$ cat config.mk
export PLATFORM = asap7
export DESIGN_NAME = operand_fetch
export DESIGN_NICKNAME = d
export VERILOG_FILES = /design/src/rtl/cpu_pkg.sv /design/src/rtl/operand_scoreboard.sv /design/src/rtl/operand_fetch.sv
export SDC_FILE = /design/constraint.sdc
export NUM_CORES = 1
export LEC_CHECK = 0
export ABC_AREA = 0
export BUFFER_PORTS_ARGS = -buffer_cell BUFx2_ASAP7_75t_R
export CORE_MARGIN = 0.75
export CORE_UTILIZATION = 30
export CORNER = WC
export CTS_CLUSTER_SIZE = 28
export DETAILED_ROUTE_END_ITERATION = 6
export GPL_ROUTABILITY_DRIVEN = 0
export PLACE_DENSITY = 0.63
export SKIP_LAST_GASP = 1
export SLEW_MARGIN = 20
export SYNTH_ARGS = -nofsm -noshare
export SYNTH_HDL_FRONTEND = slang
export SYNTH_SLANG_ARGS = --single-unit
$ cat constraint.sdc
# times in ps, capacitances in fF
create_clock -name clk -period 545 [get_ports clk]
set_input_delay 0 -clock clk [delete_from_list [all_inputs] [get_ports clk]]
set_output_delay 0 -clock clk [all_outputs]
set_load 10 [all_outputs]
$ cat src/rtl/cpu_pkg.sv
// Shared core parameters and helpers.
// Used by operand fetch and the register file.
package cpu_pkg;

    localparam int DATABUS_SIZE      = 24;
    localparam int REGFILE_ADDR_BITS = 4;
    localparam int REGFILE_NUM_REGS  = 16;
    localparam int CTRL_BITS         = 8;

    typedef logic [DATABUS_SIZE-1:0]      data_t;
    typedef logic [REGFILE_ADDR_BITS-1:0] reg_idx_t;
    typedef logic [CTRL_BITS-1:0]         ctrl_t;

    // R0 is hardwired zero; a same-cycle writeback beats the register file.
    function automatic data_t bypass(
        input reg_idx_t idx,
        input data_t    rf_data,
        input logic     wb_we,
        input reg_idx_t wb_addr,
        input data_t    wb_data
    );
        if (idx == '0)
            return '0;
        else if (wb_we && wb_addr == idx)
            return wb_data;
        else
            return rf_data;
    endfunction

endpackage

$ cat src/rtl/operand_scoreboard.sv
// Per-register busy bits with set/clear and three
// writeback-aware hazard query ports.
module operand_scoreboard
    import cpu_pkg::*;
(
    input  logic     clk,
    input  logic     rst,
    input  logic     set_en,
    input  reg_idx_t set_idx,
    input  logic     clr_en,
    input  reg_idx_t clr_idx,
    input  reg_idx_t q_idx1,
    input  reg_idx_t q_idx2,
    input  reg_idx_t q_idx3,
    output logic     q_busy1,
    output logic     q_busy2,
    output logic     q_busy3
);

    logic [REGFILE_NUM_REGS-1:0] busy;

    // Set has priority so a new writer survives a retiring one.
    always_ff @(posedge clk) begin
        if (rst) begin
            busy <= '0;
        end else begin
            for (int r = 1; r < REGFILE_NUM_REGS; r++) begin
                if (set_en && set_idx == reg_idx_t'(r))
                    busy[r] <= 1'b1;
                else if (clr_en && clr_idx == reg_idx_t'(r))
                    busy[r] <= 1'b0;
            end
            busy[0] <= 1'b0;
        end
    end

    function automatic logic src_busy(input reg_idx_t idx);
        return busy[idx] && !(clr_en && clr_idx == idx);
    endfunction

    assign q_busy1 = src_busy(q_idx1);
    assign q_busy2 = src_busy(q_idx2);
    assign q_busy3 = src_busy(q_idx3);

endmodule

$ cat src/rtl/operand_fetch.sv
// Operand fetch stage: regfile read, writeback bypass,
// scoreboard interlock and one-entry output register.
module operand_fetch
    import cpu_pkg::*;
(
    input  logic                         clk,
    input  logic                         rst,
    input  logic                         in_valid,
    output logic                         in_ready,
    input  logic [REGFILE_ADDR_BITS-1:0] in_rs1,
    input  logic [REGFILE_ADDR_BITS-1:0] in_rs2,
    input  logic [REGFILE_ADDR_BITS-1:0] in_rd,
    input  logic                         in_rd_we,
    input  logic [CTRL_BITS-1:0]         in_ctrl,
    output logic [REGFILE_ADDR_BITS-1:0] rf_read_addr1,
    output logic [REGFILE_ADDR_BITS-1:0] rf_read_addr2,
    input  logic [DATABUS_SIZE-1:0]      rf_read_data1,
    input  logic [DATABUS_SIZE-1:0]      rf_read_data2,
    input  logic                         wb_write_enable,
    input  logic [REGFILE_ADDR_BITS-1:0] wb_write_addr,
    input  logic [DATABUS_SIZE-1:0]      wb_write_data,
    output logic                         out_valid,
    input  logic                         out_ready,
    output logic [DATABUS_SIZE-1:0]      out_op1,
    output logic [DATABUS_SIZE-1:0]      out_op2,
    output logic [REGFILE_ADDR_BITS-1:0] out_rd,
    output logic                         out_rd_we,
    output logic [CTRL_BITS-1:0]         out_ctrl,
    output logic [15:0]                  stall_cycles
);

    logic  busy_rs1, busy_rs2, busy_rd;
    logic  hazard, slot_free, accept;
    data_t op1, op2;

    assign rf_read_addr1 = in_rs1;
    assign rf_read_addr2 = in_rs2;

    operand_scoreboard u_scoreboard (
        .clk     (clk),
        .rst     (rst),
        .set_en  (accept && in_rd_we && in_rd != '0),
        .set_idx (in_rd),
        .clr_en  (wb_write_enable && wb_write_addr != '0),
        .clr_idx (wb_write_addr),
        .q_idx1  (in_rs1),
        .q_idx2  (in_rs2),
        .q_idx3  (in_rd),
        .q_busy1 (busy_rs1),
        .q_busy2 (busy_rs2),
        .q_busy3 (busy_rd)
    );

    assign hazard    = busy_rs1 || busy_rs2 || (in_rd_we && busy_rd);
    assign slot_free = !out_valid || out_ready;
    assign in_ready  = slot_free && !hazard;
    assign accept    = in_valid && in_ready;

    assign op1 = bypass(in_rs1, rf_read_data1, wb_write_enable,
                        wb_write_addr, wb_write_data);
    assign op2 = bypass(in_rs2, rf_read_data2, wb_write_enable,
                        wb_write_addr, wb_write_data);

    always_ff @(posedge clk) begin
        if (rst) begin
            out_valid <= 1'b0;
            out_op1   <= '0;
            out_op2   <= '0;
            out_rd    <= '0;
            out_rd_we <= 1'b0;
            out_ctrl  <= '0;
        end else if (accept) begin
            out_valid <= 1'b1;
            out_op1   <= op1;
            out_op2   <= op2;
            out_rd    <= in_rd;
            out_rd_we <= in_rd_we;
            out_ctrl  <= in_ctrl;
        end else if (out_ready) begin
            out_valid <= 1'b0;
        end
    end

    always_ff @(posedge clk) begin
        if (rst)
            stall_cycles <= '0;
        else if (in_valid && !in_ready && stall_cycles != 16'hFFFF)
            stall_cycles <= stall_cycles + 16'd1;
    end

endmodule
==> flow_metrics.py, run 1 <==
metrics = {
    "sta": {
        "fin_skew_ps": 9.30,
        "rsz0062_at_grt": "true",
        "maxSlewHeadroom_pct": 38.8,
        "slew_viol_final": 0,
        "layout_min_cycle_time_ps": 566,
        "fmax_ghz": 1.77,
        "tns_ps": -779,
        "worstMarginPinSlew_ps": 196,
        "setup_ws_ps": -21.1,
        "period_share_pct": 104,
        "final_hold_viol_count": 0,
        "setup_viol": 76,
    },
    "synth": {
        "syn_area_per_cell_um2": 0.112,
        "yosysTopAreaCellShare_pct": 31.6,
        "netlist_area_um2": 85.9,
        "ys_top_cells_by_area": "DFFHQNx1 32%, AO21x1 13%, NAND2x1 9.6%",
        "synth_cell_types": 33,
        "synthesis.nets": 870,
        "synth_common_cells": "123 x AO21x1, 112 x INVx1, 94 x NAND2x1",
        "synth_warnings": 1,
        "async_flop_share_pct": 0,
        "seq_area_frac_synth_pct": 31.6,
        "synth_flop_cell": "DFFHQNx1",
        "synthCells": 768,
        "synth_largest_area_cell": "DFFHQNx1",
        "yosysMostFrequentCell": "AO21x1",
        "ys_seq_elements": 93,
    },
    "power": {
        "seqPwrFrac_pct": 39.1,
        "p_switching_w": 0.000177,
        "p_int_w": 0.000296,
        "clkPwrFrac_pct": 23.2,
        "vdd_drop_max_mv": 1.30,
        "p_sw_share_pct": 37.4,
        "combinationalPowerShare_pct": 37.7,
        "powerDensity_mw_per_mm2": 4170,
        "power_leakage_nw": 1480,
    },
    "worst_setup_path": {
        "path_cells": "NAND2x1 -> OA211x2 -> OA31x2 -> AO32x1 -> AO32x1 -> OR3x1 -> BUFx6f -> BUFx2 -> OR3x1 -> AOI21x1",
        "cp_max_fo": 16,
        "timing.rr.start": "u_scoreboard.busy[3]$_SDFFE_PP0P_",
        "slowest_delay_ps": 111,
        "critPathLaunchType": "flop",
        "crit_required_ps": 620,
        "path_buf_inv": 2,
        "path_class": "flop to flop",
        "critical_path.top_delay_family": "compound AO/OA/AOI/OAI gates",
        "crit_arrival_ps": 641,
        "critPathCaptureType": "flop",
        "startpoint": "u_scoreboard.busy[3]$_SDFFE_PP0P_",
        "crit_slowest_cell": "DFFHQNx1",
    },
    "layout": {
        "seq_area_um2": 27.1,
        "final_cell_area_um2": 114,
        "multi_input_area_um2": 46.7,
        "diodes": 0,
        "fillCellCount": 1446,
        "nets": 1181,
        "area_growth_pct": 32.6,
        "drive_gt1_share_pct": 48.9,
    },
    "floorplanning": {
        "rows": 62,
        "die_width_um": 18.4,
        "die-area_um2": 339,
        "chipHeight_um": 18.4,
        "start_util_pct": 30.4,
        "ios": 189,
        "core_um2": 283,
    },
    "run_status": {
        "violations": "setup timing",
        "outcome": "finished, violations left",
    },
    "route": {
        "dr_total_vias": 7771,
        "routed_wl_um": 2360,
        "drt-m2-wl_um": 895,
        "wire_per_inst_um": 1.96,
        "drt-initial-drc-count": 187,
        "drc_errors": 0,
        "wl_m4_um": 226,
        "route.m3.wl_um": 1150,
        "vias_per_cell": 6.43,
        "antenna_left": 0,
        "firstDrtPassIters": 4,
    },
    "hold_path": {
        "min_from": "wb_write_data[13]",
        "hold_class": "input port to flop",
    },
    "clock_network": {
        "cts_tree": "done",
        "clk_pin_slew_ps": 55,
        "cts_sinks": 93,
        "root_buffer": "BUFx4",
        "cts_htree_levels": 3,
        "cts-buffers-inserted": 9,
        "clock_latency_ps": 101,
        "clockBufferDepth": 2,
    },
    "run": {
        "cap_violations": 0,
    },
    "global_routing": {
        "grt.total_usage_pct": 8.34,
        "grt_pass1_vias": 7512,
        "gr-total-overflow": 0,
        "grt_pass1_wl_um": 3630,
        "grt_max_degree": 43,
    },
    "place": {
        "place_area_um2": 100,
        "hpwl_um": 1700,
        "dp_slack_ps": -15.0,
        "io_buffers": 188,
    },
}
cell type report:
class	count	area share (%)
multi-input cells	482	41.0
inverters	114	4.47
flip-flops and latches	93	23.8
repair buffers	379	25.4
well taps	124	3.17
clock buffers	10	1.19
clock inverters	6	0.973
sequential cells by signal, indices dropped and copies added, names as in the netlist:
signal / count
out_rd_we: 1
out_op1: 24
out_valid: 1
stall_cycles: 16
u_scoreboard.busy: 15
out_op2: 24
out_rd: 4
out_ctrl: 8
layout by cell type, fill, tap and decap left out, types with 2 or more instances in the layout:
| master | n |
|---|---|
| AND2x2 | 55 |
| AND3x1 | 66 |
| AND4x1 | 3 |
| AO21x1 | 123 |
| AO31x2 | 4 |
| AO32x1 | 3 |
| AOI21x1 | 19 |
| BUFx2 | 355 |
| BUFx3 | 9 |
| BUFx4 | 9 |
| BUFx6f | 13 |
| DFFHQNx1 | 93 |
| INVx1 | 109 |
| INVx2 | 3 |
| INVx3 | 2 |
| INVx5 | 2 |
| INVx6 | 2 |
| NAND2x1 | 92 |
| NAND2x2 | 3 |
| NAND3x2 | 2 |
| NOR2x1 | 6 |
| OA211x2 | 38 |
| OA21x2 | 9 |
| OR2x2 | 6 |
| OR3x1 | 28 |
| OR4x1 | 5 |
| OR5x1 | 4 |
| XNOR2x2 | 5 |
| XOR2x2 | 3 |
final timing paths:
kind / end / depth (start not counted) / slack, ps
worst max-delay path: u_scoreboard.busy[5]$_SDFFE_PP0P_ / 10 / -21
worst max register to register: u_scoreboard.busy[5]$_SDFFE_PP0P_ / 10 / -21
worst min-delay path: out_op2[13]$_SDFFE_PP0P_ / 5 / 0.4
worst min register to register: stall_cycles[15]$_SDFFE_PP0P_ / 1 / 85
what timing repair did:
item,CTS,global route
setup endpoints to repair,79,89
cloned,1,0
resized for setup,5,12
hold endpoints to repair,77,3
pin swaps,6,7
setup buffers,3,3
hold buffers,131,4
power groups by stage:
| stage | combinational (W) | clock [W] | sequential, W |
|---|---|---|---|
| finish | 0.000179 | 0.000110 | 0.000186 |
| global route | 0.000186 | 0.000117 | 0.000186 |
| CTS | 0.000176 | 0.000112 | 0.000186 |
| detailed placement | 0.000161 | 0 | 0.000192 |
| global placement | 0.000161 | 0 | 0.000193 |
| floorplan | 0.000130 | 0 | 0.000192 |
through the flow:
stage / std cells / hold WS [ps] / utilization [%] / power [W]
after detailed placement: 1050 / 52.6 / 35.5 / 0.000354
after global routing: 1208 / 0.247 / 40.3 / 0.000489
after CTS: 1201 / 0.330 / 39.9 / 0.000474
after floorplan: 768 / 22.8 / - / 0.000322
final: 1208 / 0.438 / 40.3 / 0.000475
after global placement: 1050 / 53.6 / 35.5 / 0.000353
worst register-to-register path: stages (launching register included):
cell	delay [ps]
DFFHQNx1	111
NAND2x1	22
OA211x2	59
OA31x2	40
AO32x1	45
AO32x1	53
OR3x1	59
BUFx6f	43
BUFx2	43
OR3x1	48
AOI21x1	18
layer usage:
layer / track usage [%] / share of wire [%] / vias to the layer above
M4: 2.22 / 9.6 / 117
M5: 2.02 / 3.9 / 0
M2: 19.0 / 38 / 4033
M7: 0 / 0 / -
M3: 17.3 / 49 / 505
M1: - / - / 3116
M6: 0 / 0 / 0
kinds of logic (layout without fill, tap and decap cells):
logic type / after synthesis / in the layout / share of synthesized area (%)
buffers and inverters: 193 / 509 / 14.5
xor gates and xnor gates: 8 / 8 / 1.49
AOI/OAI and AO/OA: 200 / 200 / 23.7
DFF: 93 / 93 / 31.6
and+or+nand+nor: 274 / 274 / 28.7
No activity file was read; power rests on OpenSTA's default activity.
==> inputs of run 2 (changes only) <==
--- a/config.mk
+++ b/config.mk
@@ -8,12 +8,11 @@
 export ABC_AREA = 0
 export BUFFER_PORTS_ARGS = -buffer_cell BUFx2_ASAP7_75t_R
 export CORE_MARGIN = 0.75
-export CORE_UTILIZATION = 30
+export CORE_UTILIZATION = 40
 export CORNER = WC
-export CTS_CLUSTER_SIZE = 28
 export DETAILED_ROUTE_END_ITERATION = 6
 export GPL_ROUTABILITY_DRIVEN = 0
-export PLACE_DENSITY = 0.63
+export PLACE_DENSITY = 0.76
 export SKIP_LAST_GASP = 1
 export SLEW_MARGIN = 20
 export SYNTH_ARGS = -nofsm -noshare
==> run 2 against run 1 <==
  * The flow still finishes with violations (setup timing)
  * Sequential cell count unchanged
  * Clock-buffer cell count unchanged
  * Combinational power increased by 2%
  * Final cell count about the same
  * Critical endpoint is now u_scoreboard.busy[12]$_SDFFE_PP0P_
==> flow_metrics.py, run 2 (synthesis results as in run 1) <==
metrics = {
    "global_routing": {
        "gr-usage-m4_pct": 2.85,
        "grt_pass1_vias": 7608,
        "use_m3_pct": 22.5,
        "gr-total-overflow": 0,
        "busiest_layer": "M3",
        "grt_max_degree": 70,
        "grt_pass1_wl_um": 3490,
        "grt.total_usage_pct": 10.3,
        "m2_usage_pct": 21.2,
    },
    "route": {
        "wl_m4_um": 251,
        "route.m3.wl_um": 1170,
        "firstDrtPassIters": 4,
        "antenna_left": 0,
        "wire_per_inst_um": 1.90,
        "drc_errors": 0,
        "drt-initial-drc-count": 149,
        "dr_total_vias": 7788,
        "vias_per_cell": 6.44,
        "drt-m2-wl_um": 766,
        "routed_wl_um": 2290,
    },
    "power": {
        "finalPower_w": 0.000476,
        "powerDensity_mw_per_mm2": 4100,
        "power_leakage_nw": 1530,
        "vdd_drop_max_mv": 2.12,
    },
    "place": {
        "io_buffers": 188,
        "hpwl_um": 1550,
    },
    "sta": {
        "fin_skew_ps": 7.31,
        "setup_ws_ps": -20.1,
        "setup_viol": 77,
        "period_share_pct": 104,
        "layout_min_cycle_time_ps": 565,
        "rsz0062_at_grt": "true",
        "maxSlewHeadroom_pct": 42.0,
        "slew_viol_final": 0,
        "worstMarginPinSlew_ps": 186,
        "fmax_ghz": 1.77,
        "final_hold_viol_count": 0,
        "tns_ps": -737,
    },
    "layout": {
        "area_growth_pct": 35.1,
        "layout.cells.most_common": "BUFx2",
        "layout_common_cells": "366 x BUFx2, 123 x AO21x1, 109 x INVx1",
        "final_util_pct": 54.4,
        "reg_top3": "out_op1 (24), out_op2 (24), stall_cycles (16)",
        "nets": 1198,
        "diodes": 0,
        "drive_gt1_share_pct": 49.7,
    },
    "floorplanning": {
        "rows": 54,
        "die_width_um": 16.2,
        "die-area_um2": 261,
        "ios": 189,
        "core_um2": 213,
        "start_util_pct": 40.3,
        "chipHeight_um": 16.2,
    },
    "clock_network": {
        "clk_pin_slew_ps": 46,
        "root_buffer": "BUFx4",
        "clockBufferDepth": 2,
        "cts_sinks": 93,
        "cts-buffers-inserted": 9,
        "cts_htree_levels": 3,
        "clock_latency_ps": 99,
        "cts_tree": "done",
    },
    "worst_setup_path": {
        "critPathLaunchType": "flop",
        "critPathCaptureType": "flop",
        "crit_slowest_cell": "DFFHQNx1",
        "path_common_cell": "AO32x1",
        "crit_required_ps": 619,
        "path_class": "flop to flop",
        "crit_arrival_ps": 640,
        "path_buf_inv": 2,
        "path_cells": "NAND2x1 -> OA211x2 -> OR3x1 -> AO32x1 -> AO32x1 -> OR3x2 -> BUFx3 -> BUFx6f -> OR4x1 -> AOI21x1",
        "cp_max_fo": 10,
        "critical_path.top_delay_family": "simple AND/OR/NAND/NOR gates",
        "slowest_delay_ps": 109,
    },
    "hold_path": {
        "hold_class": "input port to flop",
    },
    "run_status": {
        "violations": "setup timing",
        "outcome": "finished, violations left",
    },
    "run": {
        "cap_violations": 0,
    },
}
[run 2: changes by cell type in the layout (fill, tap and decap cells not counted), moves of 2 or more]
cell          delta
BUFx12f          +3
BUFx2           +11
BUFx3            -4
BUFx6f           +7
CKINVDCx5p33     +2
INVx6            -2
[run 2: final cells by class]
cell class | count | area (um^2)
Fill cell | 1112 | 97.3
Multi-Input combinational cell | 482 | 46.6
Timing Repair Buffer | 396 | 31.2
Sequential cell | 93 | 27.1
Inverter | 114 | 5.09
Tap cell | 108 | 3.15
Clock inverter | 6 | 1.49
Clock buffer | 10 | 1.36
[run 2: path summary, 6_finish.rpt]
path / startpoint / end / slack (ps) / cells past startpoint
setup reg to reg: u_scoreboard.busy[7]$_SDFFE_PP0P_ / u_scoreboard.busy[12]$_SDFFE_PP0P_ / -20 / 10
hold reg to reg: stall_cycles[15]$_SDFFE_PP0P_ / stall_cycles[15]$_SDFFE_PP0P_ / 85 / 1
hold / removal: rst / out_op2[5]$_SDFFE_PP0P_ / 2 / 5
setup / recovery: u_scoreboard.busy[7]$_SDFFE_PP0P_ / u_scoreboard.busy[12]$_SDFFE_PP0P_ / -20 / 10
[run 2: report_power, final]
part | switching [W] | internal (W) | leakage, nW | total [W]
Combinational | 0.000105 | 0.0000767 | 1250 | 0.000183
Clock | 0.0000626 | 0.0000447 | 36.6 | 0.000107
Sequential | 0.00000840 | 0.000177 | 246 | 0.000186
Total | 0.000176 | 0.000298 | 1530 | 0.000476
[run 2: through the flow]
| stage | std cells | hold WS (ps) | setup WS (ps) | area (um^2) |
|---|---|---|---|---|
| CTS | 1173 | 0.138 | -12.4 | 112 |
| global route | 1209 | -0.176 | -31.5 | 116 |
| detailed placement | 1029 | 49.9 | -4.24 | 100 |
| finish | 1209 | 2.22 | -20.1 | 116 |
| global placement | 1026 | 48.6 | 0.254 | 99.7 |
| floorplan | 768 | 22.8 | -27.3 | 86.3 |
[run 2: repair_timing]
item / in CTS / in global routing
setup endpoints to repair: 66 / 82
hold buffers: 124 / 27
hold endpoints to repair: 76 / 47
setup buffers: 2 / 6
pin swaps: 5 / 6
gates cloned: 2 / 1
gates resized for setup: 4 / 15
[run 2: routing by layer]
metal | vias up | part of all wire, %
M3 | 521 | 51
M4 | 125 | 11
M2 | 3992 | 33
M1 | 3150 | -
M5 | 0 | 4.5
M7 | - | 0
M6 | 0 | 0
[run 2: worst reg2reg max path, delay by kind of cell (launching register included)]
kind / cells / stage delay [ps]
flops: 1 / 109
buf+inv: 2 / 68
simple gates: 4 / 193
compound gates: 4 / 172
==> inputs of run 3 (changes only) <==
--- a/config.mk
+++ b/config.mk
@@ -10,6 +10,7 @@
 export CORE_MARGIN = 0.75
 export CORE_UTILIZATION = 40
 export CORNER = WC
+export CTS_BUF_LIST = BUFx4_ASAP7_75t_R BUFx8_ASAP7_75t_R BUFx16f_ASAP7_75t_R
 export DETAILED_ROUTE_END_ITERATION = 6
 export GPL_ROUTABILITY_DRIVEN = 0
 export PLACE_DENSITY = 0.76
==> run 3 against run 2 <==
  * The flow still finishes with violations (setup timing)
  * Clock skew about the same
  * Sequential cell count stayed put
  * Highest routed layer is now M6
  * Total power fell by 1.2%
  * Clock-buffer cell count unchanged
  * Clock power down 4%
==> flow_metrics.py, run 3 (synthesis results as in run 1) <==
metrics = {
    "run_status": {
        "outcome": "finished, violations left",
        "violations": "setup timing",
    },
    "power": {
        "power_leakage_nw": 1520,
        "vdd_drop_max_mv": 1.77,
        "powerDensity_mw_per_mm2": 4070,
    },
    "clock_network": {
        "root_buffer": "BUFx4",
        "cts_htree_levels": 3,
        "cts_tree": "done",
        "clock_latency_ps": 99,
        "cts-buffers-inserted": 9,
        "clockBufferDepth": 2,
        "cts_sinks": 93,
        "clk_pin_slew_ps": 46,
    },
    "floorplanning": {
        "chipHeight_um": 16.2,
        "ios": 189,
        "die_width_um": 16.2,
        "rows": 54,
        "core_um2": 213,
        "start_util_pct": 40.3,
        "die-area_um2": 261,
    },
    "sta": {
        "worstMarginPinSlew_ps": 187,
        "setup_ws_ps": -19.7,
        "rsz0062_at_grt": "true",
        "final_hold_viol_count": 0,
        "fin_skew_ps": 7.32,
        "tns_ps": -708,
        "maxSlewHeadroom_pct": 41.6,
        "slew_viol_final": 0,
        "layout_min_cycle_time_ps": 565,
        "setup_viol": 76,
        "fmax_ghz": 1.77,
        "period_share_pct": 104,
    },
    "route": {
        "routed_wl_um": 2290,
        "dr_total_vias": 7768,
        "drt-initial-drc-count": 110,
        "wl_m4_um": 247,
        "firstDrtPassIters": 4,
        "vias_per_cell": 6.44,
        "antenna_left": 0,
        "drc_errors": 0,
        "wire_per_inst_um": 1.89,
        "drt-m2-wl_um": 762,
        "route.m3.wl_um": 1170,
    },
    "global_routing": {
        "grt_max_degree": 70,
        "grt.total_usage_pct": 10.3,
        "grt_pass1_vias": 7596,
        "grt_pass1_wl_um": 3490,
        "gr-total-overflow": 0,
    },
    "worst_setup_path": {
        "critPathCaptureType": "flop",
        "crit_required_ps": 620,
        "path_class": "flop to flop",
        "cp_max_fo": 10,
        "critPathLaunchType": "flop",
        "crit_arrival_ps": 639,
        "r2r_cells": 10,
    },
    "place": {
        "dp_slack_ps": -4.24,
        "hpwl_um": 1550,
        "io_buffers": 188,
    },
    "layout": {
        "drive_gt1_share_pct": 49.5,
        "layout.cells.most_common": "BUFx2",
        "reg_top3": "out_op1 (24), out_op2 (24), stall_cycles (16)",
        "fillCellCount": 1118,
        "diodes": 0,
        "nets": 1195,
        "area_growth_pct": 34.6,
        "layout_common_cells": "363 x BUFx2, 123 x AO21x1, 109 x INVx1",
        "final_util_pct": 54.2,
    },
    "hold_path": {
        "hold_depth": 5,
        "hold_class": "input port to flop",
    },
    "run": {
        "cap_violations": 0,
    },
}
==> run 3: changes by cell type in the layout (fill, tap and decap cells not counted), sizes merged <==
cell / delta
BUF: -3
==> run 3: power by group <==
| part | switching (W) | leakage, nW | internal (W) | total [W] |
|---|---|---|---|---|
| Combinational | 0.000104 | 1240 | 0.0000761 | 0.000182 |
| Sequential | 0.00000839 | 246 | 0.000177 | 0.000186 |
| Clock | 0.0000627 | 33.7 | 0.0000400 | 0.000103 |
| Total | 0.000176 | 1520 | 0.000293 | 0.000470 |
==> run 3: metal layers <==
metal | global-route usage [%] | part of all wire, %
M7 | 0 | 0
M6 | 0 | 0.13
M5 | 3.12 | 4.6
M4 | 2.87 | 11
M3 | 22.4 | 51
M2 | 21.2 | 33
==> run 3: metrics by stage <==
step,cell area [um^2],cells,hold WS (ps),power (W)
2_1_floorplan,86.3,768,22.8,0.000322
3_3_place_gp,99.7,1026,48.6,0.000351
3_5_place_dp,100,1029,49.9,0.000352
4_1_cts,112,1171,0.0385,0.000465
5_1_grt,116,1206,-0.0434,0.000485
6_report,116,1206,2.09,0.000470
==> run 3: critical path, stage by stage (launching register included) <==
cell and delay (ps):
DFFHQNx1 109, NAND2x1 20, OA211x2 56, OR3x1 44, AO32x1 45, AO32x1 52
OR3x2 65, BUFx3 35, BUFx6f 32, OR4x1 63, AOI21x1 18
==> run 3: cell type report <==
class,count,area (um^2),share of cell area (%)
multi-input cells,482,46.6,40.3
repair buffers,393,30.9,26.7
flip-flops and latches,93,27.1,23.5
inverters,114,5.09,4.40
well taps,108,3.15,2.72
clock inverters,6,1.49,1.29
clock buffers,10,1.24,1.07
==> run 3: timing repair <==
| item | CTS | global route |
|---|---|---|
| hold buffers | 122 | 27 |
| endpoints found under the setup margin | 66 | 82 |
| pin swaps | 5 | 6 |
| cloned | 2 | 1 |
| resized for setup | 4 | 13 |
| setup buffers | 2 | 5 |
| hold endpoints to repair | 76 | 47 |
==> run 3: path summary, 6_finish.rpt <==
| path | startpoint | to | slack (ps) |
|---|---|---|---|
| hold / removal | rst | out_op2[5]$_SDFFE_PP0P_ | 2 |
| setup reg to reg | u_scoreboard.busy[7]$_SDFFE_PP0P_ | u_scoreboard.busy[12]$_SDFFE_PP0P_ | -20 |
| setup / recovery | u_scoreboard.busy[7]$_SDFFE_PP0P_ | u_scoreboard.busy[12]$_SDFFE_PP0P_ | -20 |
| hold reg to reg | stall_cycles[15]$_SDFFE_PP0P_ | stall_cycles[15]$_SDFFE_PP0P_ | 85 |
